===== src/rtl/cpu_ctrl_pkg.sv =====
// Shared control definitions for the 16-bit five-stage CPU pipeline:
// hazard sequencer state encodings, the pipeline NOP word and shadow defaults.
package cpu_ctrl_pkg;

    typedef enum logic [1:0] {
        ST_RUN     = 2'd0,
        ST_MEMWAIT = 2'd1,
        ST_SHADOW  = 2'd2,
        ST_ILLEGAL = 2'd3
    } hz_state_t;

    // Instruction word injected into a pipeline register to squash it
    localparam logic [15:0] NOP_INSTR = 16'hE800;

    // Wrong-path fetch words still in flight after a redirect (sync imem)
    localparam int SHADOW_CYC_DEFAULT = 1;

    // Wide enough for the full 0..7 shadow range
    localparam int SHADOW_W = 3;

endpackage


===== src/rtl/load_use_detect.sv =====
// Load-use hazard comparator: the instruction in decode reads a register
// that the load currently in execute has not yet written back.
// Register 0 is an ordinary register here and is compared like any other.
module load_use_detect #(
    parameter int REG_W = 3
) (
    input  logic [REG_W-1:0] DecRs,
    input  logic [REG_W-1:0] DecRt,
    input  logic             DecUsesRs,
    input  logic             DecUsesRt,
    input  logic             ExMemRead,
    input  logic [REG_W-1:0] ExRd,
    output logic             hazard
);

    logic rs_match;
    logic rt_match;

    // Compare each used source specifier against the load destination
    always_comb begin
        rs_match = DecUsesRs && (DecRs == ExRd);
        rt_match = DecUsesRt && (DecRt == ExRd);
        hazard   = ExMemRead && (rs_match || rt_match);
    end

endmodule


===== src/rtl/pipe_hazard_ctrl.sv =====
// Central stall/flush sequencer for the five-stage pipeline. Control outputs
// are decoded combinationally from the registered state and this cycle's
// hazard inputs; state, shadow counter and the stall statistic are registered.
module pipe_hazard_ctrl
    import cpu_ctrl_pkg::*;
#(
    parameter int REG_W      = 3,
    parameter int SHADOW_CYC = SHADOW_CYC_DEFAULT,
    parameter int CNT_W      = 16
) (
    input  logic             clk,
    input  logic             rst,
    input  logic [REG_W-1:0] DecRs,
    input  logic [REG_W-1:0] DecRt,
    input  logic             DecUsesRs,
    input  logic             DecUsesRt,
    input  logic             ExMemRead,
    input  logic [REG_W-1:0] ExRd,
    input  logic             ExBranchTaken,
    input  logic             IMemReady,
    input  logic             DMemBusy,
    input  logic             PerfClr,
    output logic             PCStall,
    output logic             FetchStall,
    output logic             FetchFlush,
    output logic             DecStall,
    output logic             DecBubble,
    output logic             ExStall,
    output logic [1:0]       State,
    output logic [CNT_W-1:0] StallCount
);

    localparam logic [SHADOW_W-1:0] SHADOW_LOAD = SHADOW_W'(SHADOW_CYC);
    localparam logic [CNT_W-1:0]    CNT_ONE     = {{(CNT_W-1){1'b0}}, 1'b1};

    hz_state_t           state_q;
    hz_state_t           state_d;
    logic [SHADOW_W-1:0] shadow_q;
    logic [SHADOW_W-1:0] shadow_d;
    logic                load_use;
    logic                any_ctl;

    load_use_detect #(
        .REG_W (REG_W)
    ) u_load_use (
        .DecRs     (DecRs),
        .DecRt     (DecRt),
        .DecUsesRs (DecUsesRs),
        .DecUsesRt (DecUsesRt),
        .ExMemRead (ExMemRead),
        .ExRd      (ExRd),
        .hazard    (load_use)
    );

    // Priority decode of control outputs, next state and next shadow count
    always_comb begin
        PCStall    = 1'b0;
        FetchStall = 1'b0;
        FetchFlush = 1'b0;
        DecStall   = 1'b0;
        DecBubble  = 1'b0;
        ExStall    = 1'b0;
        state_d    = ST_RUN;
        shadow_d   = shadow_q;

        if (DMemBusy) begin
            // Whole pipeline frozen; a pending branch stays in execute and
            // is taken on the first cycle the data memory releases.
            PCStall    = 1'b1;
            FetchStall = 1'b1;
            DecStall   = 1'b1;
            ExStall    = 1'b1;
            state_d    = ST_MEMWAIT;
        end else if (ExBranchTaken) begin
            // PC takes the branch target; squash fetch and decode.
            // A branch inside SHADOW restarts the shadow window.
            FetchFlush = 1'b1;
            DecBubble  = 1'b1;
            if (SHADOW_CYC > 0) begin
                state_d  = ST_SHADOW;
                shadow_d = SHADOW_LOAD;
            end
        end else if (state_q == ST_SHADOW) begin
            // Wrong-path words are still arriving: discard each one.
            // Decode holds a NOP, so the load-use check is irrelevant here.
            FetchFlush = 1'b1;
            if (!IMemReady) begin
                PCStall = 1'b1;
                state_d = ST_SHADOW;
            end else if (shadow_q > SHADOW_W'(1)) begin
                shadow_d = shadow_q - SHADOW_W'(1);
                state_d  = ST_SHADOW;
            end else begin
                shadow_d = '0;
            end
        end else if (load_use) begin
            // One bubble; the load moves to memory and the hazard clears
            PCStall    = 1'b1;
            FetchStall = 1'b1;
            DecBubble  = 1'b1;
        end else if (!IMemReady) begin
            // No instruction word: hold PC, let older instructions drain
            PCStall    = 1'b1;
            FetchFlush = 1'b1;
        end

        if (rst) begin
            // Keep the front end quiet and the pipe filled with NOPs in reset
            PCStall    = 1'b1;
            FetchStall = 1'b0;
            FetchFlush = 1'b1;
            DecStall   = 1'b0;
            DecBubble  = 1'b1;
            ExStall    = 1'b0;
        end
    end

    assign any_ctl = PCStall | FetchStall | FetchFlush | DecStall | DecBubble | ExStall;
    assign State   = state_q;

    // FSM state and shadow counter registers
    always_ff @(posedge clk or posedge rst) begin
        if (rst) begin
            state_q  <= ST_RUN;
            shadow_q <= '0;
        end else begin
            state_q  <= state_d;
            shadow_q <= shadow_d;
        end
    end

    // Saturating count of cycles with any stall or flush active
    always_ff @(posedge clk or posedge rst) begin
        if (rst) begin
            StallCount <= '0;
        end else if (PerfClr) begin
            StallCount <= '0;
        end else if (any_ctl && (StallCount != {CNT_W{1'b1}})) begin
            StallCount <= StallCount + CNT_ONE;
        end
    end

endmodule

===== config.mk =====
export PLATFORM = asap7
export DESIGN_NAME = pipe_hazard_ctrl
export DESIGN_NICKNAME = d
export VERILOG_FILES = /design/src/rtl/cpu_ctrl_pkg.sv /design/src/rtl/load_use_detect.sv /design/src/rtl/pipe_hazard_ctrl.sv
export SDC_FILE = /design/constraint.sdc
export NUM_CORES = 1
export LEC_CHECK = 0
export ABC_AREA = 1
export BUFFER_PORTS_ARGS = -buffer_cell BUFx2_ASAP7_75t_R
export CELL_PAD_IN_SITES_DETAIL_PLACEMENT = 1
export CELL_PAD_IN_SITES_GLOBAL_PLACEMENT = 2
export CORE_MARGIN = 2
export CORE_UTILIZATION = 33
export CORNER = BC
export DETAILED_ROUTE_END_ITERATION = 10
export GPL_TIMING_DRIVEN = 0
export PLACE_DENSITY = 0.79
export SETUP_SLACK_MARGIN = 20.0
export SLEW_MARGIN = 5
export SYNTH_ARGS = -nofsm -noshare
export SYNTH_HDL_FRONTEND = slang
export SYNTH_SLANG_ARGS = --single-unit

===== constraint.sdc =====
# times in ps, capacitances in fF
create_clock -name clk -period 230 [get_ports clk]
set_clock_uncertainty 10 [all_clocks]
set_input_delay 11.5 -clock clk [delete_from_list [all_inputs] [get_ports clk]]
set_output_delay 11.5 -clock clk [all_outputs]
set_load 0.5 [all_outputs]

===== asap7_excerpts/config.mk =====
# Some lines of asap7/config.mk
# A value set with ?= is a default, which the design's own settings replace.
export DONT_USE_CELLS          = *x1p*_ASAP7* *xp*_ASAP7*
export DONT_USE_CELLS          += SDF* ICG*
export IO_PLACER_H             ?= M4
export IO_PLACER_V             ?= M5
export MIN_ROUTING_LAYER       ?= M2
export MIN_CLK_ROUTING_LAYER   ?= M4
export MAX_ROUTING_LAYER       ?= M7

===== asap7_excerpts/tech.lef =====
# Some lines of asap7/lef/asap7_tech_1x_201209.lef
LAYER M2
  TYPE ROUTING ;
  DIRECTION HORIZONTAL ;
  WIDTH 0.018 ;
  PITCH 0.045 0.036 ;
END M2
LAYER M3
  TYPE ROUTING ;
  DIRECTION VERTICAL ;
  PITCH 0.036 ;
  WIDTH 0.018 ;
END M3
LAYER M4
  TYPE ROUTING ;
  DIRECTION HORIZONTAL ;
  PITCH 0.048 ;
  WIDTH 0.024 ;
END M4
LAYER M5
  TYPE ROUTING ;
  DIRECTION VERTICAL ;
  PITCH 0.048 ;
  WIDTH 0.024 ;
END M5
LAYER M6
  TYPE ROUTING ;
  DIRECTION HORIZONTAL ;
  PITCH 0.064 ;
  WIDTH 0.032 ;
END M6
LAYER M7
  TYPE ROUTING ;
  DIRECTION VERTICAL ;
  PITCH 0.064 ;
  WIDTH 0.032 ;
  TYPE ROUTING ;
  DIRECTION VERTICAL ;
END M7
# Some lines of asap7/lef/asap7sc7p5t_28_R_1x_220121a.lef
SITE asap7sc7p5t
  CLASS CORE ;
  SIZE 0.054 BY 0.270 ;
END asap7sc7p5t

===== asap7_excerpts/setRC.tcl =====
# Some lines of asap7/setRC.tcl
# Resistance in kohm and capacitance in fF, per um of wire. Final timing uses extracted values instead.
set_layer_rc -layer M2 -resistance 4.62311E-02 -capacitance 1.84542E-01
set_layer_rc -layer M3 -resistance 3.63251E-02 -capacitance 1.53955E-01
set_layer_rc -layer M4 -resistance 2.03083E-02 -capacitance 1.89434E-01
set_layer_rc -layer M5 -resistance 1.93005E-02 -capacitance 1.71593E-01
set_layer_rc -layer M6 -resistance 1.18619E-02 -capacitance 1.76146E-01
set_layer_rc -layer M7 -resistance 1.25311E-02 -capacitance 1.47030E-01
set_wire_rc -signal -resistance 3.23151E-02 -capacitance 1.73323E-01
set_wire_rc -clock -resistance 5.13971E-02 -capacitance 1.44549E-01

===== asap7_excerpts/cells.lib =====
/* An excerpt, not the whole library; the values are those that the flow read. It holds, for a
   selection of cell families, the type with the most total area after synthesis of the first run.
   Some cells of the worst setup path after synthesis of the first run are included. Delay tables
   are given for some arcs of that path, cut to the rows and columns near its slews and loads. Units
   and nominal conditions, the same in each file, are given once. Everything else is left out. */
/* asap7/lib/NLDM/asap7sc7p5t_AO_RVT_FF_nldm_211120.lib.gz */
library (asap7sc7p5t_AO_RVT_FF_nldm_211120) {
  delay_model : table_lookup;
  capacitive_load_unit (1,ff);
  leakage_power_unit : "1pW";
  time_unit : "1ps";
  voltage_unit : "1V";
  input_threshold_pct_fall : 50;
  input_threshold_pct_rise : 50;
  nom_temperature : 0;
  nom_voltage : 0.77;
  output_threshold_pct_fall : 50;
  output_threshold_pct_rise : 50;
  slew_lower_threshold_pct_fall : 10;
  slew_lower_threshold_pct_rise : 10;
  slew_upper_threshold_pct_fall : 90;
  slew_upper_threshold_pct_rise : 90;
  operating_conditions (PVT_0P77V_0C) {
    process : 1;
    temperature : 0;
    voltage : 0.77;
  }
  lu_table_template (delay_template_7x7_x1) {
    variable_1 : input_net_transition;
    variable_2 : total_output_net_capacitance;
  }
  cell (AOI21x1_ASAP7_75t_R) {
    area : 0.11664;
    pin (Y) {
      direction : output;
      function : "(!A1 * !B) + (!A2 * !B)";
      timing () {
        related_pin : "A2";
        timing_sense : negative_unate;
        timing_type : combinational;
        cell_rise (delay_template_7x7_x1) {
          index_1 ("10, 20");
          index_2 ("1.44, 2.88, 5.76, 11.52");
          values ( \
            "10.6628, 14.3608, 21.6687, 36.3202", \
            "12.7651, 16.7629, 24.143, 38.7732" \
          );
        }
      }
    }
    pin (A1) {
      direction : input;
      capacitance : 1.23979;
    }
    pin (A2) {
      direction : input;
      capacitance : 1.08977;
    }
    pin (B) {
      direction : input;
      capacitance : 1.24162;
    }
  }
}
/* asap7/lib/NLDM/asap7sc7p5t_INVBUF_RVT_FF_nldm_220122.lib.gz */
library (asap7sc7p5t_INVBUF_RVT_FF_nldm_211120) {
  lu_table_template (delay_template_7x7_x1) {
    variable_1 : input_net_transition;
    variable_2 : total_output_net_capacitance;
  }
  cell (BUFx6f_ASAP7_75t_R) {
    area : 0.1458;
    pin (Y) {
      direction : output;
      function : "A";
      timing () {
        related_pin : "A";
        timing_sense : positive_unate;
        timing_type : combinational;
        cell_rise (delay_template_7x7_x1) {
          index_1 ("10, 20, 40, 80");
          index_2 ("11.52, 23.04, 46.08");
          values ( \
            "17.3573, 22.7503, 33.1754", \
            "19.9247, 25.3504, 35.7968", \
            "23.5191, 28.9429, 39.4394", \
            "28.2278, 33.6601, 44.03" \
          );
        }
      }
    }
    pin (A) {
      direction : input;
      capacitance : 1.33316;
    }
  }
}
/* asap7/lib/NLDM/asap7sc7p5t_OA_RVT_FF_nldm_211120.lib.gz */
library (asap7sc7p5t_OA_RVT_FF_nldm_211120) {
  lu_table_template (delay_template_7x7_x1) {
    variable_1 : input_net_transition;
    variable_2 : total_output_net_capacitance;
  }
  cell (OAI21x1_ASAP7_75t_R) {
    area : 0.11664;
    leakage_power () {
      value : 91.5746;
    }
    pin (Y) {
      direction : output;
      function : "(!A1 * !A2) + (!B)";
      timing () {
        related_pin : "A2";
        timing_sense : negative_unate;
        timing_type : combinational;
        cell_fall (delay_template_7x7_x1) {
          index_1 ("10, 20");
          index_2 ("1.44, 2.88, 5.76");
          values ( \
            "8.62288, 11.5487, 17.3292", \
            "10.1542, 13.3661, 19.3591" \
          );
        }
      }
    }
    pin (A1) {
      direction : input;
      capacitance : 1.23921;
    }
    pin (A2) {
      direction : input;
      capacitance : 1.07892;
    }
    pin (B) {
      direction : input;
      capacitance : 1.37889;
    }
  }
}
/* asap7/lib/NLDM/asap7sc7p5t_SIMPLE_RVT_FF_nldm_211120.lib.gz */
library (asap7sc7p5t_SIMPLE_RVT_FF_nldm_250407) {
  lu_table_template (delay_template_7x7) {
    variable_1 : input_net_transition;
    variable_2 : total_output_net_capacitance;
  }
  cell (NAND2x2_ASAP7_75t_R) {
    area : 0.1458;
    cell_leakage_power : 146.047;
    leakage_power () {
      value : 146.047;
    }
    pin (Y) {
      direction : output;
      function : "(!A) + (!B)";
      timing () {
        related_pin : "A";
        timing_sense : negative_unate;
        timing_type : combinational;
        cell_rise (delay_template_7x7) {
          index_1 ("20, 40");
          index_2 ("2.88, 5.76");
          values ( \
            "14.6549, 18.7669", \
            "19.5022, 24.8643" \
          );
        }
      }
    }
    pin (A) {
      direction : input;
      capacitance : 2.09909;
    }
    pin (B) {
      direction : input;
      capacitance : 2.22176;
    }
  }
  cell (NAND3x2_ASAP7_75t_R) {
    area : 0.2916;
    pin (Y) {
      direction : output;
      function : "(!A) + (!B) + (!C)";
      timing () {
        related_pin : "A";
        timing_sense : negative_unate;
        timing_type : combinational;
        cell_rise (delay_template_7x7) {
          index_1 ("20, 40");
          index_2 ("2.88, 5.76, 11.52");
          values ( \
            "14.1875, 18.5609, 26.5269", \
            "18.5901, 24.2868, 33.3329" \
          );
        }
      }
    }
    pin (A) {
      direction : input;
      capacitance : 2.8911;
    }
    pin (B) {
      direction : input;
      capacitance : 2.82094;
    }
    pin (C) {
      direction : input;
      capacitance : 2.6173;
    }
  }
  cell (NOR2x2_ASAP7_75t_R) {
    area : 0.1458;
    pin (Y) {
      direction : output;
      function : "(!A * !B)";
      timing () {
        related_pin : "A";
        timing_sense : negative_unate;
        timing_type : combinational;
        cell_fall (delay_template_7x7) {
          index_1 ("20, 40");
          index_2 ("1.44, 2.88, 5.76, 11.52");
          values ( \
            "10.7156, 13.02, 16.8879, 23.7455", \
            "13.7775, 16.8085, 21.8272, 29.9906" \
          );
        }
      }
    }
    pin (A) {
      direction : input;
      capacitance : 2.10831;
    }
    pin (B) {
      direction : input;
      capacitance : 2.22658;
    }
  }
}
/* asap7/lib/NLDM/asap7sc7p5t_SEQ_RVT_FF_nldm_220123.lib */
library (asap7sc7p5t_SEQ_RVT_FF_nldm_220123) {
  lu_table_template (delay_template_7x7) {
    variable_1 : input_net_transition;
    variable_2 : total_output_net_capacitance;
  }
  cell (DFFASRHQNx1_ASAP7_75t_R) {
    area : 0.37908;
    leakage_power () {
      value : 190.671;
    }
    pin (QN) {
      direction : output;
      function : "IQN";
      timing () {
        related_pin : "CLK";
        timing_sense : non_unate;
        timing_type : rising_edge;
        cell_rise (delay_template_7x7) {
          index_1 ("5, 10, 20");
          index_2 ("2.88, 5.76, 11.52");
          values ( \
            "46.3054, 55.9834, 72.4464", \
            "47.8334, 57.5094, 74.0094", \
            "50.5411, 60.2201, 76.7139" \
          );
        }
      }
    }
    pin (CLK) {
      direction : input;
      capacitance : 0.503152;
    }
    pin (D) {
      direction : input;
      capacitance : 0.623429;
    }
    pin (RESETN) {
      direction : input;
      capacitance : 0.802909;
    }
    pin (SETN) {
      direction : input;
      capacitance : 1.16446;
    }
    ff (IQN,IQNN) {
      clear : "!SETN";
      clocked_on : "CLK";
      next_state : "!D";
      preset : "!RESETN";
    }
  }
}

Use of the excerpt's cells after synthesis of the first run

Instances and area:

| cell type        | number | total area (µm²) |
|---|---|---|
| DFFASRHQNx1      | 21     | 7.961 |
| NAND2x2          | 23     | 3.353 |
| OAI21x1          | 19     | 2.216 |
| AOI21x1          | 9      | 1.050 |
| NAND3x2          | 2      | 0.583 |
| NOR2x2           | 3      | 0.437 |
| BUFx6f           | 2      | 0.292 |
| other types (19) | 138    | 12.306 |
| total            | 217    | 28.198 |

Worst setup path after synthesis of the first run, arc by arc

No wires, ideal clock.

Path type: register -> register
Launch clock arrival: 0.0 ps

Arc by arc:

| cell type   | timing arc | edge in and out | input transition (ps) | load (fF) | cell delay (ps) |
|---|---|---|---|---|---|
| DFFASRHQNx1 | CLK to QN  | rise to rise    | 0.0                   | 3.36      | 46.4 |
| NOR2x2      | A to Y     | rise to fall    | 30.2                  | 5.49      | 19.0 |
| NAND2x2     | A to Y     | fall to rise    | 22.6                  | 4.84      | 18.2 |
| NOR3x2      | A to Y     | rise to fall    | 22.4                  | 5.80      | 17.5 |
| NAND2x2     | B to Y     | fall to rise    | 27.0                  | 3.95      | 16.2 |
| NOR2x2      | B to Y     | rise to fall    | 19.2                  | 5.05      | 14.5 |
| NAND3x2     | A to Y     | fall to rise    | 22.1                  | 5.46      | 18.7 |
| NOR2x2      | B to Y     | rise to fall    | 30.0                  | 2.41      | 12.1 |
| AOI21x1     | A2 to Y    | fall to rise    | 13.5                  | 5.64      | 22.3 |
| BUFx6f      | A to Y     | rise to rise    | 39.3                  | 11.92     | 23.6 |
| OAI21x1     | A2 to Y    | rise to fall    | 16.1                  | 2.22      | 11.2 |
| NAND2x2     | B to Y     | fall to rise    | 16.0                  | 0.62      | 7.8 |

Arrival: 227.5 ps
Data required time: 205.2 ps
Path slack: -22.3 ps

==> impl_summary.md, run 1 <==
Timing
The final setup violation count is 0. At the pin with the least slew margin, the transition time is 158 ps. The total count of hold-check failures in the final report is 0. The highest clock rate is 4350 MHz. Setup repair after global routing could not meet its margin everywhere. The number of slew-limit violations in the final report is 0.

The tightest hold path in the finished design has a slack of 2.23 ps. For the finished layout, the period the worst path requires is 230 ps. The relative max-transition margin is 50.5%.

Of the available clock period, the critical path in the final layout requires 99.9%. The total negative setup slack is 0 ps.

Power and ir drop
Internal power comes to 0.000148 W. The worst-case vdd ir drop is 2.00 mV. The power density relative to cell area is 6700 nW/um^2. The clock network burns 27.5% of the power. The switching share of power is 39.3%. The power spent charging and discharging nets is 0.0000959 W. The share of total power dissipated in combinational logic is 35.8%. Summed over all cells, the static leakage comes to 21.3 nW. Sequential cells burn 36.7% of the power.

Cells and area
Cells with a size suffix above 1 make up 42.0% of the layout. The antenna cell count is 0. The filler cell count is 570.

Cells fill 44.5% of the core in the end. From synthesis to final layout, the design area changed by 29.0%. The area used by sequential logic in the layout is 7.96 um^2.

In the final layout, the multi-input gates occupy 17.9 um^2. The number of nets in the layout is 324.

Routing
The post-route M2 wirelength is 221 um. The amount of wire on M3 after detailed routing is 286 um. The count of nets left with antenna violations once routing finished came out at 0. In the routed layout, each cell is associated on average with a via count of 5.30.

In the detailed route, the total length drawn on M4 is 53 um. The average routed wire per standard cell is 1.56 um. For this run, design rule violations remaining after detail routing come to 0. The uppermost signal routing layer after detailed routing is M5. The number of DRC markers in iteration 0 is 17.

The number of vias in the routed layout is 1,968. The final layout contains routed wiring with a total length of 580 um. The first-pass iteration count of the detailed router is 4.

Global routing
Global routing used 4.13% of the available tracks across all layers. The first global-routing pass estimated 966 um of wire. The via count of the first global-routing pass is 2,044.

Entering global routing, the biggest net connects 25 pins. Summed over all layers, the global routing overflow is 0.

Placed design
The final RePlAce weighted congestion is 0.526. The HPWL after detailed placement is 457 um. The number of port buffers is 41.

Critical path
The kind of start point of the critical path is a flip-flop. Of all nets on the critical path, the largest fanout is 5. The data arrival time of the critical path is 253 ps. The worst setup path is captured at a flip-flop. The critical path is of the reg -> reg type. The cell count of the worst reg-to-reg path is 11.

The worst register-to-register path ends at StallCount[7]. The worst setup slack for register-to-register paths is 0.2 ps. The startpoint of the lowest-slack register-to-register path is StallCount[0].

The required time of the critical path is 253 ps.

Clocking
The clock sink total is 21. The cell sitting at the root of the clock tree is a BUFx2. In this run the number of H-tree levels came out at 1. After clock tree synthesis, the clock-pin slew on the worst setup and hold paths is 27 ps. For the worst-skew pair, the clock arrives at the later sink with an insertion delay of 35 ps.

The number of buffers on the longest clock path is 2. The TritonCTS clock tree is done. In this run, CTS created clock tree buffers numbering 3.

Die
The horizontal extent of the die is 13.2 um. Row generation in the floorplan step produced 33 rows. The total area inside the core boundary comes to 81.8 um^2. The number of top-level pins is 42. Once the floorplan was initialized, standard cells occupied 34.5% of the core. The floorplan step defined a die boundary enclosing 175 um^2.

The die span in y is 13.2 um.

Synth
Summing the sequential cell areas from Yosys gives 28.2% of the chip area. The post-synthesis cell area is 28.2 um^2. A synthesized cell averages 0.130 um^2.

Counting flops with an async set or reset pin after synthesis yields a share of 100%. The most common cell in the netlist is INVx1. By area the synthesized netlist is led by DFFASRHQNx1 (28%), NAND2x2 (12%), NAND2x1 (8.7%).

The area share of the largest cell type after synthesis is 28.2%. The leading register cell type out of synthesis is DFFASRHQNx1. The cell type with the highest aggregate area in the netlist is DFFASRHQNx1.

For this run, the number of Yosys warnings is 1. The netlist uses 26 different library cells. The post-synthesis sequential element count is 21.

The commonest cells after synthesis are INVx1 (33), NAND2x1 (28), NAND2x2 (23), NOR2x1 (22), DFFASRHQNx1 (21). After technology mapping, the gate count stands at 217.

Job
The number of max-cap violations is 0.

Run status
The run finished with clean final reports.

Min path
The source of the worst hold timing path is PerfClr. The terminating pin of the worst hold path is StallCount[4]. The class of the tightest hold or removal check is in -> reg. Along the worst hold path, the cell count comes to 6.
## stage by stage
step	setup WS, ps	total power [W]	cell area [um^2]	instances
2_1_floorplan	-21.0	0.000151	29.1	237
3_3_place_gp	-41.5	0.000174	34.0	344
3_5_place_dp	-44.6	0.000174	34.0	344
4_1_cts	-3.16	0.000246	36.1	369
5_1_grt	-8.61	0.000256	36.4	371
6_report	0.190	0.000244	36.4	371
## registers in the layout (all words and copies together), names as in the netlist
name        flops
StallCount     16
shadow_q        3
State           2
## final cells by class
class                           count  share of cell area (%)
Clock buffer                        4                   0.802
Buffer                              6                    1.68
Multi-Input combinational cell    152                    49.1
Tap cell                           66                    5.29
Sequential cell                    21                    21.9
Inverter                           37                    4.73
Tie cell                           21                    2.53
Timing Repair Buffer               64                    13.9
## how the worst max path moves through the flow
stage / start / to / slack (ps) / cells past startpoint
global route: StallCount[0] / StallCount[7] / -9 / 11
detailed placement: rst / StallCount[0] / -45 / 11
finish: StallCount[0] / StallCount[7] / 0.2 / 11
CTS: StallCount[1] / StallCount[0] / -3 / 11
floorplan: StallCount[0] / StallCount[0] / -21 / 11
global placement: rst / StallCount[6] / -42 / 11
## routing by layer
| layer | GRT usage, % | vias to the layer above |
|---|---|---|
| M1 | - | 808 |
| M7 | 0 | - |
| M4 | 2.05 | 19 |
| M6 | 0 | 0 |
| M5 | 1.19 | 0 |
| M2 | 8.31 | 1071 |
| M3 | 8.52 | 70 |
## critical path: stages, from the launching register on
cell         delay, ps
DFFASRHQNx1         52
NOR2x2              15
NAND2x2             17
NOR3x2              14
BUFx3               20
NAND3x2             13
NOR3x2              13
NAND3x1             15
AOI21x1             16
BUFx6f              22
NAND2x2             11
NAND2x2              6
## placed cells by master (no fill, tap or decap), types with 9 or more instances in the layout
master / instances
NAND2x2: 23
INVx1: 33
NOR2x1: 22
TIEHIx1: 21
AOI21x1: 9
DFFASRHQNx1: 21
BUFx2: 55
BUFx3: 13
NAND2x1: 28
OAI21x1: 19
## kinds of logic (layout without fill, tap and decap cells)
| family | Yosys count | in the layout | share of synthesized area [%] |
|---|---|---|---|
| AO/OA/AOI/OAI | 46 | 46 | 18.0 |
| XOR/XNOR | 13 | 13 | 7.70 |
| buffers and inverters | 43 | 111 | 8.27 |
| flip-flops | 21 | 21 | 28.2 |
| other | 1 | 21 | 0.155 |
| AND/OR/NAND/NOR | 93 | 93 | 37.6 |
## power by group through the flow
stage	Sequential (W)	Combinational [W]	Clock (W)
2_1_floorplan	0.0000919	0.0000592	0
3_3_place_gp	0.0000923	0.0000813	0
3_5_place_dp	0.0000923	0.0000818	0
4_1_cts	0.0000895	0.0000874	0.0000695
5_1_grt	0.0000897	0.0000924	0.0000738
6_report	0.0000894	0.0000872	0.0000671
## repair_timing
item,CTS,global route
gates cloned,2,0
pin swaps,12,7
hold endpoints to repair,4,0
setup buffers,12,2
setup endpoints to repair,16,16
gates resized for setup,5,2
hold buffers,7,0
No activity file was read; power rests on OpenSTA's default activity.
==> inputs of run 2 (changes only) <==
PLACE_DENSITY = default   (was 0.79)
PLACE_DENSITY_LB_ADDON = 0.1   (was default)
==> impl_summary.md, run 2 (synthesis results as in run 1) <==
Die
The standard-cell row count is 33 (unchanged). The horizontal extent of the die is 13.2 um (unchanged). The initial core utilization was 34.5% (unchanged). The area of the placeable core was 81.8 um^2 (unchanged). The die span in y is 13.2 um (unchanged).

The number of top-level pins was 42 (unchanged). The die area is 175 um^2 (unchanged).

Cells and area
The register with the most flip-flops was StallCount (unchanged). The final non-filler cell total is 373 (was 371). Leading cell types in the layout, fill and taps excluded: BUFx2 (55), INVx1 (33), NAND2x1 (28) (unchanged). The relative area change from synthesis to final layout is 29.8% (was 29.0%). The core occupancy in the finished layout came to 44.8% (was 44.5%).

The share of final-layout standard cells stronger than drive strength 1 is 42.3% (was 42.0%). The number of flip-flops under the largest register name is 16 (unchanged). The leading cell type in the layout, fill and taps excluded is BUFx2 (unchanged).

The number of nets in the layout is 326 (was 324). The antenna cell count is 0 (unchanged).

Placed design
The placed instance count came to 344 (unchanged). The half-perimeter wire length of the detailed placement result is 461 um (was 457 um). The final RePlAce weighted congestion is 0.514 (was 0.526). The number of port buffers is 41 (unchanged).

The setup slack at placement is -47.1 ps (was -44.6 ps).

Timing
The ratio of final minimum period to clock period is 98.5% (was 99.9%). The setup slack of the critical path after layout came to 3.52 ps (was 0.190 ps). The worst hold slack after final layout is 1.99 ps (was 2.23 ps). The relative max-transition margin is 50.2% (was 50.5%).

The number of slew-limit violations in the final report came to 0 (unchanged). The total count of hold-check failures in the final report is 0 (unchanged). The time the worst path needs with I/O delays and setup is 226 ps (was 230 ps). The highest clock rate came to 4420 MHz (was 4350 MHz). The final setup violation count was 0 (unchanged).

The slew of the pin with the lowest slew margin is 159 ps (was 158 ps). Setup repair after global routing missed its margin: yes (unchanged).

Run status
Run status: finished, final reports clean (unchanged).

Power and ir drop
The clock group share of total power was 28.6% (was 27.5%). The sequential group share of total power was 36.2% (was 36.7%). The combinational fraction of design power is 35.2% (was 35.8%). The power spent charging and discharging nets is 0.000102 W (was 0.0000959 W). The worst-case vdd ir drop was 2.14 mV (was 2.00 mV).

The switching share of power came to 41.2% (was 39.3%). The power density relative to cell area is 6760 nW/um^2 (was 6700 nW/um^2). The design internal power is 0.000145 W (was 0.000148 W). The leakage power of the design was 21.8 nW (was 21.3 nW).

Global routing
The maximum number of pins on one net before global-route repair came to 25 (unchanged). The global-route wire length before repair is 1000 um (was 966 um). The overall routing resource usage is 4.34% (was 4.13%). The via count of the first global-routing pass is 2,043 (was 2,044). The overall overflow remaining after global route is 0 (unchanged).

Job
The number of max-cap violations came to 0 (unchanged).

Min path
The cell depth of the worst hold path is 5 (was 6). The terminating pin of the worst hold path is shadow_q[0] (was StallCount[4]). The class of the tightest hold or removal check is in -> reg (unchanged).

The source of the worst hold timing path was IMemReady (was PerfClr).

Critical path
The data arrival time of the critical path is 240 ps (was 253 ps). The largest driver fanout on the critical path was 5 (unchanged). The startpoint of the lowest-slack register-to-register path is StallCount[2] (was StallCount[0]).

The kind of start point of the critical path is a flip-flop (unchanged). The worst setup slack for register-to-register paths is 4 ps (was 0.2 ps). The start point of the critical path is StallCount[2] (was StallCount[0]). The endpoint of the worst register-to-register path is StallCount[1] (was StallCount[7]). The kind of capture point of the worst setup path is a flip-flop (unchanged). The cell count of the worst reg-to-reg path is 11 (unchanged).

The kind of critical path was reg -> reg (unchanged). The required time of the critical path is 243 ps (was 253 ps).

Routing
The detailed-route DRC error count was 0 (unchanged). The number of vias in the routed layout was 2,004 (was 1,968). The number of DRC markers in iteration 0 is 17 (unchanged). The mean number of vias per cell is 5.37 (was 5.30). The detailed-route wire length came to 599 um (was 580 um).

The final antenna-violating net count was 0 (unchanged). The average routed wire per standard cell is 1.61 um (was 1.56 um). The first-pass iteration count of the detailed router is 2 (was 4).

Clocking
The clock insertion delay at the later pin of the skew report is 38 ps (was 35 ps). The TritonCTS clock tree is done (unchanged). The root cell of the clock tree is BUFx2 (unchanged). The number of buffers on the longest clock path is 2 (unchanged).

The clock buffer count from CTS is 3 (unchanged). The clock transition at the registers of the reported paths is 33 ps (was 27 ps). The maximum level of the CTS H-tree is 1 (unchanged). The clock sink total is 21 (unchanged).
run 2: changes by cell type in the layout (fill, tap and decap cells not counted), sizes merged:
cell	before	now
INV	37	38
BUF	74	75
run 2: worst max path at each step:
stage | end | slack [ps] | depth (start not counted)
5_1_grt | StallCount[12] | -7 | 11
3_3_place_gp | StallCount[2] | -44 | 11
4_1_cts | StallCount[12] | -5 | 11
2_1_floorplan | StallCount[0] | -21 | 11
3_5_place_dp | StallCount[1] | -47 | 11
6_report | StallCount[1] | 4 | 11
run 2: layout make-up:
| cell class | instances | area [um^2] |
|---|---|---|
| tie | 21 | 0.919 |
| tap | 66 | 1.92 |
| sequential | 21 | 7.96 |
| clock buffer | 3 | 0.219 |
| multi-input combinational | 152 | 17.9 |
| buffer | 6 | 0.612 |
| clock inverter | 1 | 0.0875 |
| timing repair buffer | 66 | 5.29 |
| fill | 573 | 45.2 |
| inverter | 37 | 1.72 |
run 2: per-layer routing:
layer	GRT usage [%]	routed length, um
M7	0	0
M6	0	0
M5	1.16	20
M4	1.67	41
M3	8.71	285
M2	9.52	252
run 2: timing repair:
| action | in CTS | in global routing |
|---|---|---|
| endpoints found under the setup margin | 16 | 16 |
| gates resized for setup | 5 | 4 |
| cloned | 2 | 0 |
| hold buffers | 8 | 0 |
| hold endpoints to repair | 5 | 0 |
| setup buffers | 12 | 3 |
| pin swaps | 19 | 9 |
run 2: power groups by stage:
stage,logic (W),clock network [W],registers (W)
after floorplan,0.0000592,0,0.0000919
after global placement,0.0000815,0,0.0000924
after detailed placement,0.0000818,0,0.0000923
after CTS,0.0000869,0.0000730,0.0000896
after global routing,0.0000926,0.0000760,0.0000898
final,0.0000871,0.0000708,0.0000894
run 2: critical path: stages (launching register included):
cell         delay [ps]
DFFASRHQNx1          49
NOR2x1               16
NAND2x2              14
NOR3x2               14
NAND2x2              14
NOR2x2               12
NAND3x2              14
NOR2x2               10
AOI21x1              18
BUFx6f               20
OAI21x1              10
NAND2x2               8
run 2: per-stage QoR:
step	area [um^2]	TNS [ps]	power, W
2_1_floorplan	29.1	-222	0.000151
3_3_place_gp	34.0	-524	0.000174
3_5_place_dp	34.0	-570	0.000174
4_1_cts	36.2	-50.3	0.000250
5_1_grt	36.6	-85.2	0.000258
6_report	36.6	0	0.000247
==> inputs of run 3 (changes only) <==
CORE_UTILIZATION = 32   (was 33)
SYNTH_HIERARCHICAL = 1   (was default)
SYNTH_MINIMUM_KEEP_SIZE = 0   (was default)
==> impl_summary.md, run 3 <==
Run status
Run status: finished, final reports clean (unchanged).

Timing
The setup slack of the critical path after layout is 23.5 ps (was 3.52 ps). The worst hold slack after final layout is 3.61 ps (was 1.99 ps). The ratio of final minimum period to clock period is 89.8% (was 98.5%). Setup repair after global routing missed its margin: yes (unchanged). The total count of hold-check failures in the final report is 0 (unchanged).

The slew of the pin with the lowest slew margin was 84.5 ps (was 159 ps). The relative max-transition margin is 73.6% (was 50.2%). The final setup violation count is 0 (unchanged). The highest clock rate is 4840 MHz (was 4420 MHz). The number of slew-limit violations in the final report is 0 (unchanged). The time the worst path needs with I/O delays and setup is 206 ps (was 226 ps).

Critical path
The kind of capture point of the worst setup path is a flip-flop (unchanged). The cell occurring most often along the worst timing path is NOR2x2 (was NAND2x2). The worst setup slack for register-to-register paths is 24 ps (was 4 ps). The largest driver fanout on the critical path is 10 (was 5). The required time of the critical path is 246 ps (was 243 ps). The family with the most delay on the worst path was simple AND/OR/NAND/NOR gates (unchanged). The kind of critical path is reg -> reg (unchanged).

The endpoint of the worst register-to-register path is StallCount[14] (was StallCount[1]). The data arrival time of the critical path is 223 ps (was 240 ps). The kind of start point of the critical path was a flip-flop (unchanged). The startpoint of the lowest-slack register-to-register path is StallCount[0] (was StallCount[2]). The cell at the slowest stage of the critical path is DFFASRHQNx1 (unchanged). The cell count of the worst reg-to-reg path is 8 (was 11).

The delay contributed by the slowest stage of the critical path was 53 ps (was 49 ps). Cell chain of the critical path: NOR2x2 -> NAND2x2 -> NOR2x2 -> NAND2x2 -> OAI21x1 -> BUFx6f -> OA21x2 -> NOR2x2 (was NOR2x1 -> NAND2x2 -> NOR3x2 -> NAND2x2 -> NOR2x2 -> NAND3x2 -> NOR2x2 -> AOI21x1 -> BUFx6f -> OAI21x1 -> NAND2x2). The number of buffer and inverter instances along the worst setup path is 1 (unchanged).

Cells and area
The area used by sequential logic in the layout was 7.96 um^2 (unchanged). The summed area of non-filler cells in the final layout came to 33.6 um^2 (was 36.6 um^2). The relative area change from synthesis to final layout was 35.6% (was 29.8%). The filler cell count came to 534 (was 573). The number of nets in the layout came to 309 (was 326). The final non-filler cell total was 354 (was 373). The register with the most flip-flops is StallCount (unchanged). The share of final-layout standard cells stronger than drive strength 1 came to 41.7% (was 42.3%). The leading cell type in the layout, fill and taps excluded is BUFx2 (unchanged). The area of combinational cells with multiple inputs is 14.6 um^2 (was 17.9 um^2). Leading cell types in the layout, fill and taps excluded: BUFx2 (60), INVx1 (31), NOR2x1 (26) (was BUFx2 (55), INVx1 (33), NAND2x1 (28)). The antenna cell count is 0 (unchanged).

The number of flip-flops under the largest register name is 16 (unchanged). The core occupancy in the finished layout is 44.5% (was 44.8%).

Synth
The most common cell in the netlist is INVx1 (unchanged). The synthesized area divided by synthesized cell count was 0.128 um^2 (was 0.130 um^2). The area share of the largest cell type after synthesis was 32.1% (was 28.2%).

Most instantiated cells after synthesis: INVx1 (32), NOR2x1 (26), DFFASRHQNx1 (21), NAND2x1 (20), OAI21x1 (19) (was INVx1 (33), NAND2x1 (28), NAND2x2 (23), NOR2x1 (22), DFFASRHQNx1 (21)). The count of unique library cells instantiated by Yosys is 25 (was 26). The post-synthesis cell area is 24.8 um^2 (was 28.2 um^2). Largest cells by area after synthesis: DFFASRHQNx1 (32%), NOR2x1 (9.2%), OAI21x1 (8.9%) (was DFFASRHQNx1 (28%), NAND2x2 (12%), NAND2x1 (8.7%)). The post-synthesis sequential element count was 21 (unchanged). The async set or reset register ratio after synthesis is 100% (unchanged). The synthesized instance count is 194 (was 217). The sequential fraction of the synthesis area came to 32.1% (was 28.2%). The cell type with the highest aggregate area in the netlist is DFFASRHQNx1 (unchanged). The Yosys warning count is 33 (was 1). The leading register cell type out of synthesis is DFFASRHQNx1 (unchanged).

Clocking
The clock insertion delay at the later pin of the skew report is 37 ps (was 38 ps). The number of buffers on the longest clock path is 2 (unchanged). The clock buffer count from CTS is 3 (unchanged). The clock transition at the registers of the reported paths is 30 ps (was 33 ps).

The TritonCTS clock tree is done (unchanged). The maximum level of the CTS H-tree was 1 (unchanged). The clock sink total came to 21 (unchanged).

The root cell of the clock tree was BUFx2 (unchanged).

Placed design
The placed instance count is 317 (was 344). The placed instance area came to 30.4 um^2 (was 34.0 um^2). The half-perimeter wire length of the detailed placement result was 459 um (was 461 um). The number of port buffers came to 39 (was 41). The setup slack at placement is -3.49 ps (was -47.1 ps). The final RePlAce weighted congestion is 0.542 (was 0.514).

Routing
The number of vias in the routed layout is 1,894 (was 2,004). The detailed-route DRC error count is 0 (unchanged). The mean number of vias per cell is 5.35 (was 5.37). The average routed wire per standard cell is 1.65 um (was 1.61 um). The first-pass iteration count of the detailed router is 3 (was 2). The detailed-route wire length is 585 um (was 599 um).

The number of DRC markers in iteration 0 was 28 (was 17). The final antenna-violating net count was 0 (unchanged).

Die
The horizontal extent of the die came to 12.8 um (was 13.2 um). The standard-cell row count is 32 (was 33). The die span in y is 12.8 um (was 13.2 um). The die area is 164 um^2 (was 175 um^2).

The number of top-level pins is 42 (unchanged). The initial core utilization is 32.8% (was 34.5%). The area of the placeable core is 75.6 um^2 (was 81.8 um^2).

Global routing
The overall routing resource usage is 4.37% (was 4.34%). The maximum number of pins on one net before global-route repair is 25 (unchanged). The M4 routing resource usage after global routing was 3.24% (was 1.67%).

The via count of the first global-routing pass was 1,867 (was 2,043). The M2 track demand over resource is 8.39% (was 9.52%). The overall overflow remaining after global route was 0 (unchanged).

The most used routing layer is M3 (was M2). The global-route M3 utilization was 8.72% (was 8.71%). The global-route wire length before repair came to 921 um (was 1000 um).

Job
The number of max-cap violations is 0 (unchanged).

Min path
The cell depth of the worst hold path is 4 (was 5). The terminating pin of the worst hold path is State[1] (was shadow_q[0]). The source of the worst hold timing path is IMemReady (unchanged). The class of the tightest hold or removal check was in -> reg (unchanged).

Power and ir drop
The worst-case vdd ir drop is 2.91 mV (was 2.14 mV). The leakage power of the design is 18.5 nW (was 21.8 nW). The power density relative to cell area is 9850 nW/um^2 (was 6760 nW/um^2).
## run 3: cell count changes in the layout (fill, tap and decap cells not counted), sizes merged, moves of 3 or more
| cell | previous run | this run |
|---|---|---|
| AND3 | 7 | 2 |
| AO21 | 8 | 2 |
| BUF | 75 | 83 |
| INV | 38 | 35 |
| NAND2 | 51 | 23 |
| NAND3 | 4 | 10 |
| NOR2 | 25 | 33 |
| OA21 | 7 | 10 |
| XNOR2 | 6 | 1 |
## run 3: layer usage
metal,wire (um),vias to the layer above
M1,-,774
M4,74,17
M3,275,65
M2,221,1038
M6,0,0
M5,13,0
M7,0,-
## run 3: cells by family (layout without fill, tap and decap cells)
kind of cell	count (synthesis)	in the layout	share of synthesized area [%]
buffers and inverters	42	118	9.06
and+or+nand+nor	79	79	33.9
other	1	21	0.176
DFF	21	21	32.1
xor gates and xnor gates	8	8	5.18
AOI/OAI and AO/OA	43	43	19.6
## run 3: how the worst max path moves through the flow
stage	end	cells past startpoint	from	slack (ps)
floorplan	StallCount[4]	8	StallCount[0]	14
global placement	StallCount[14]	8	StallCount[0]	-3
detailed placement	StallCount[6]	8	StallCount[0]	-3
CTS	StallCount[14]	8	StallCount[11]	21
global route	StallCount[4]	8	StallCount[1]	16
finish	StallCount[14]	8	StallCount[0]	24
## run 3: through the flow
stage          TNS [ps]  power (W)
3_5_place_dp      -19.1   0.000220
2_1_floorplan         0   0.000191
5_1_grt               0   0.000345
3_3_place_gp      -15.5   0.000220
6_report              0   0.000331
4_1_cts               0   0.000331
## run 3: layout make-up
| type | count | area share, % |
|---|---|---|
| multi-input combinational | 130 | 43.4 |
| sequential | 21 | 23.7 |
| timing repair buffer | 72 | 16.4 |
| tap | 64 | 5.55 |
| inverter | 35 | 4.82 |
| tie | 21 | 2.73 |
| buffer | 7 | 2.00 |
| clock buffer | 4 | 1.34 |
## run 3: what timing repair did
item,4_1_cts,5_1_grt
resized for setup,1,2
endpoints found under the setup margin,16,11
setup buffers,9,10
hold buffers,14,0
endpoints found under the hold margin,31,0
pin swaps,3,6
## run 3: worst reg2reg max path: cells and delay by family (launching register included)
kind / cells / stage delay [ps]
AND/OR/NAND/NOR: 5 / 67
flip-flops: 1 / 53
AO/OA/AOI/OAI: 2 / 43
buffers and inverters: 1 / 23
## run 3: power by group
group | total (W) | internal, W | switching, W
Sequential | 0.000109 | 0.0000981 | 0.0000105
Combinational | 0.000128 | 0.0000620 | 0.0000655
Clock | 0.0000950 | 0.0000474 | 0.0000476
Total | 0.000331 | 0.000207 | 0.000124
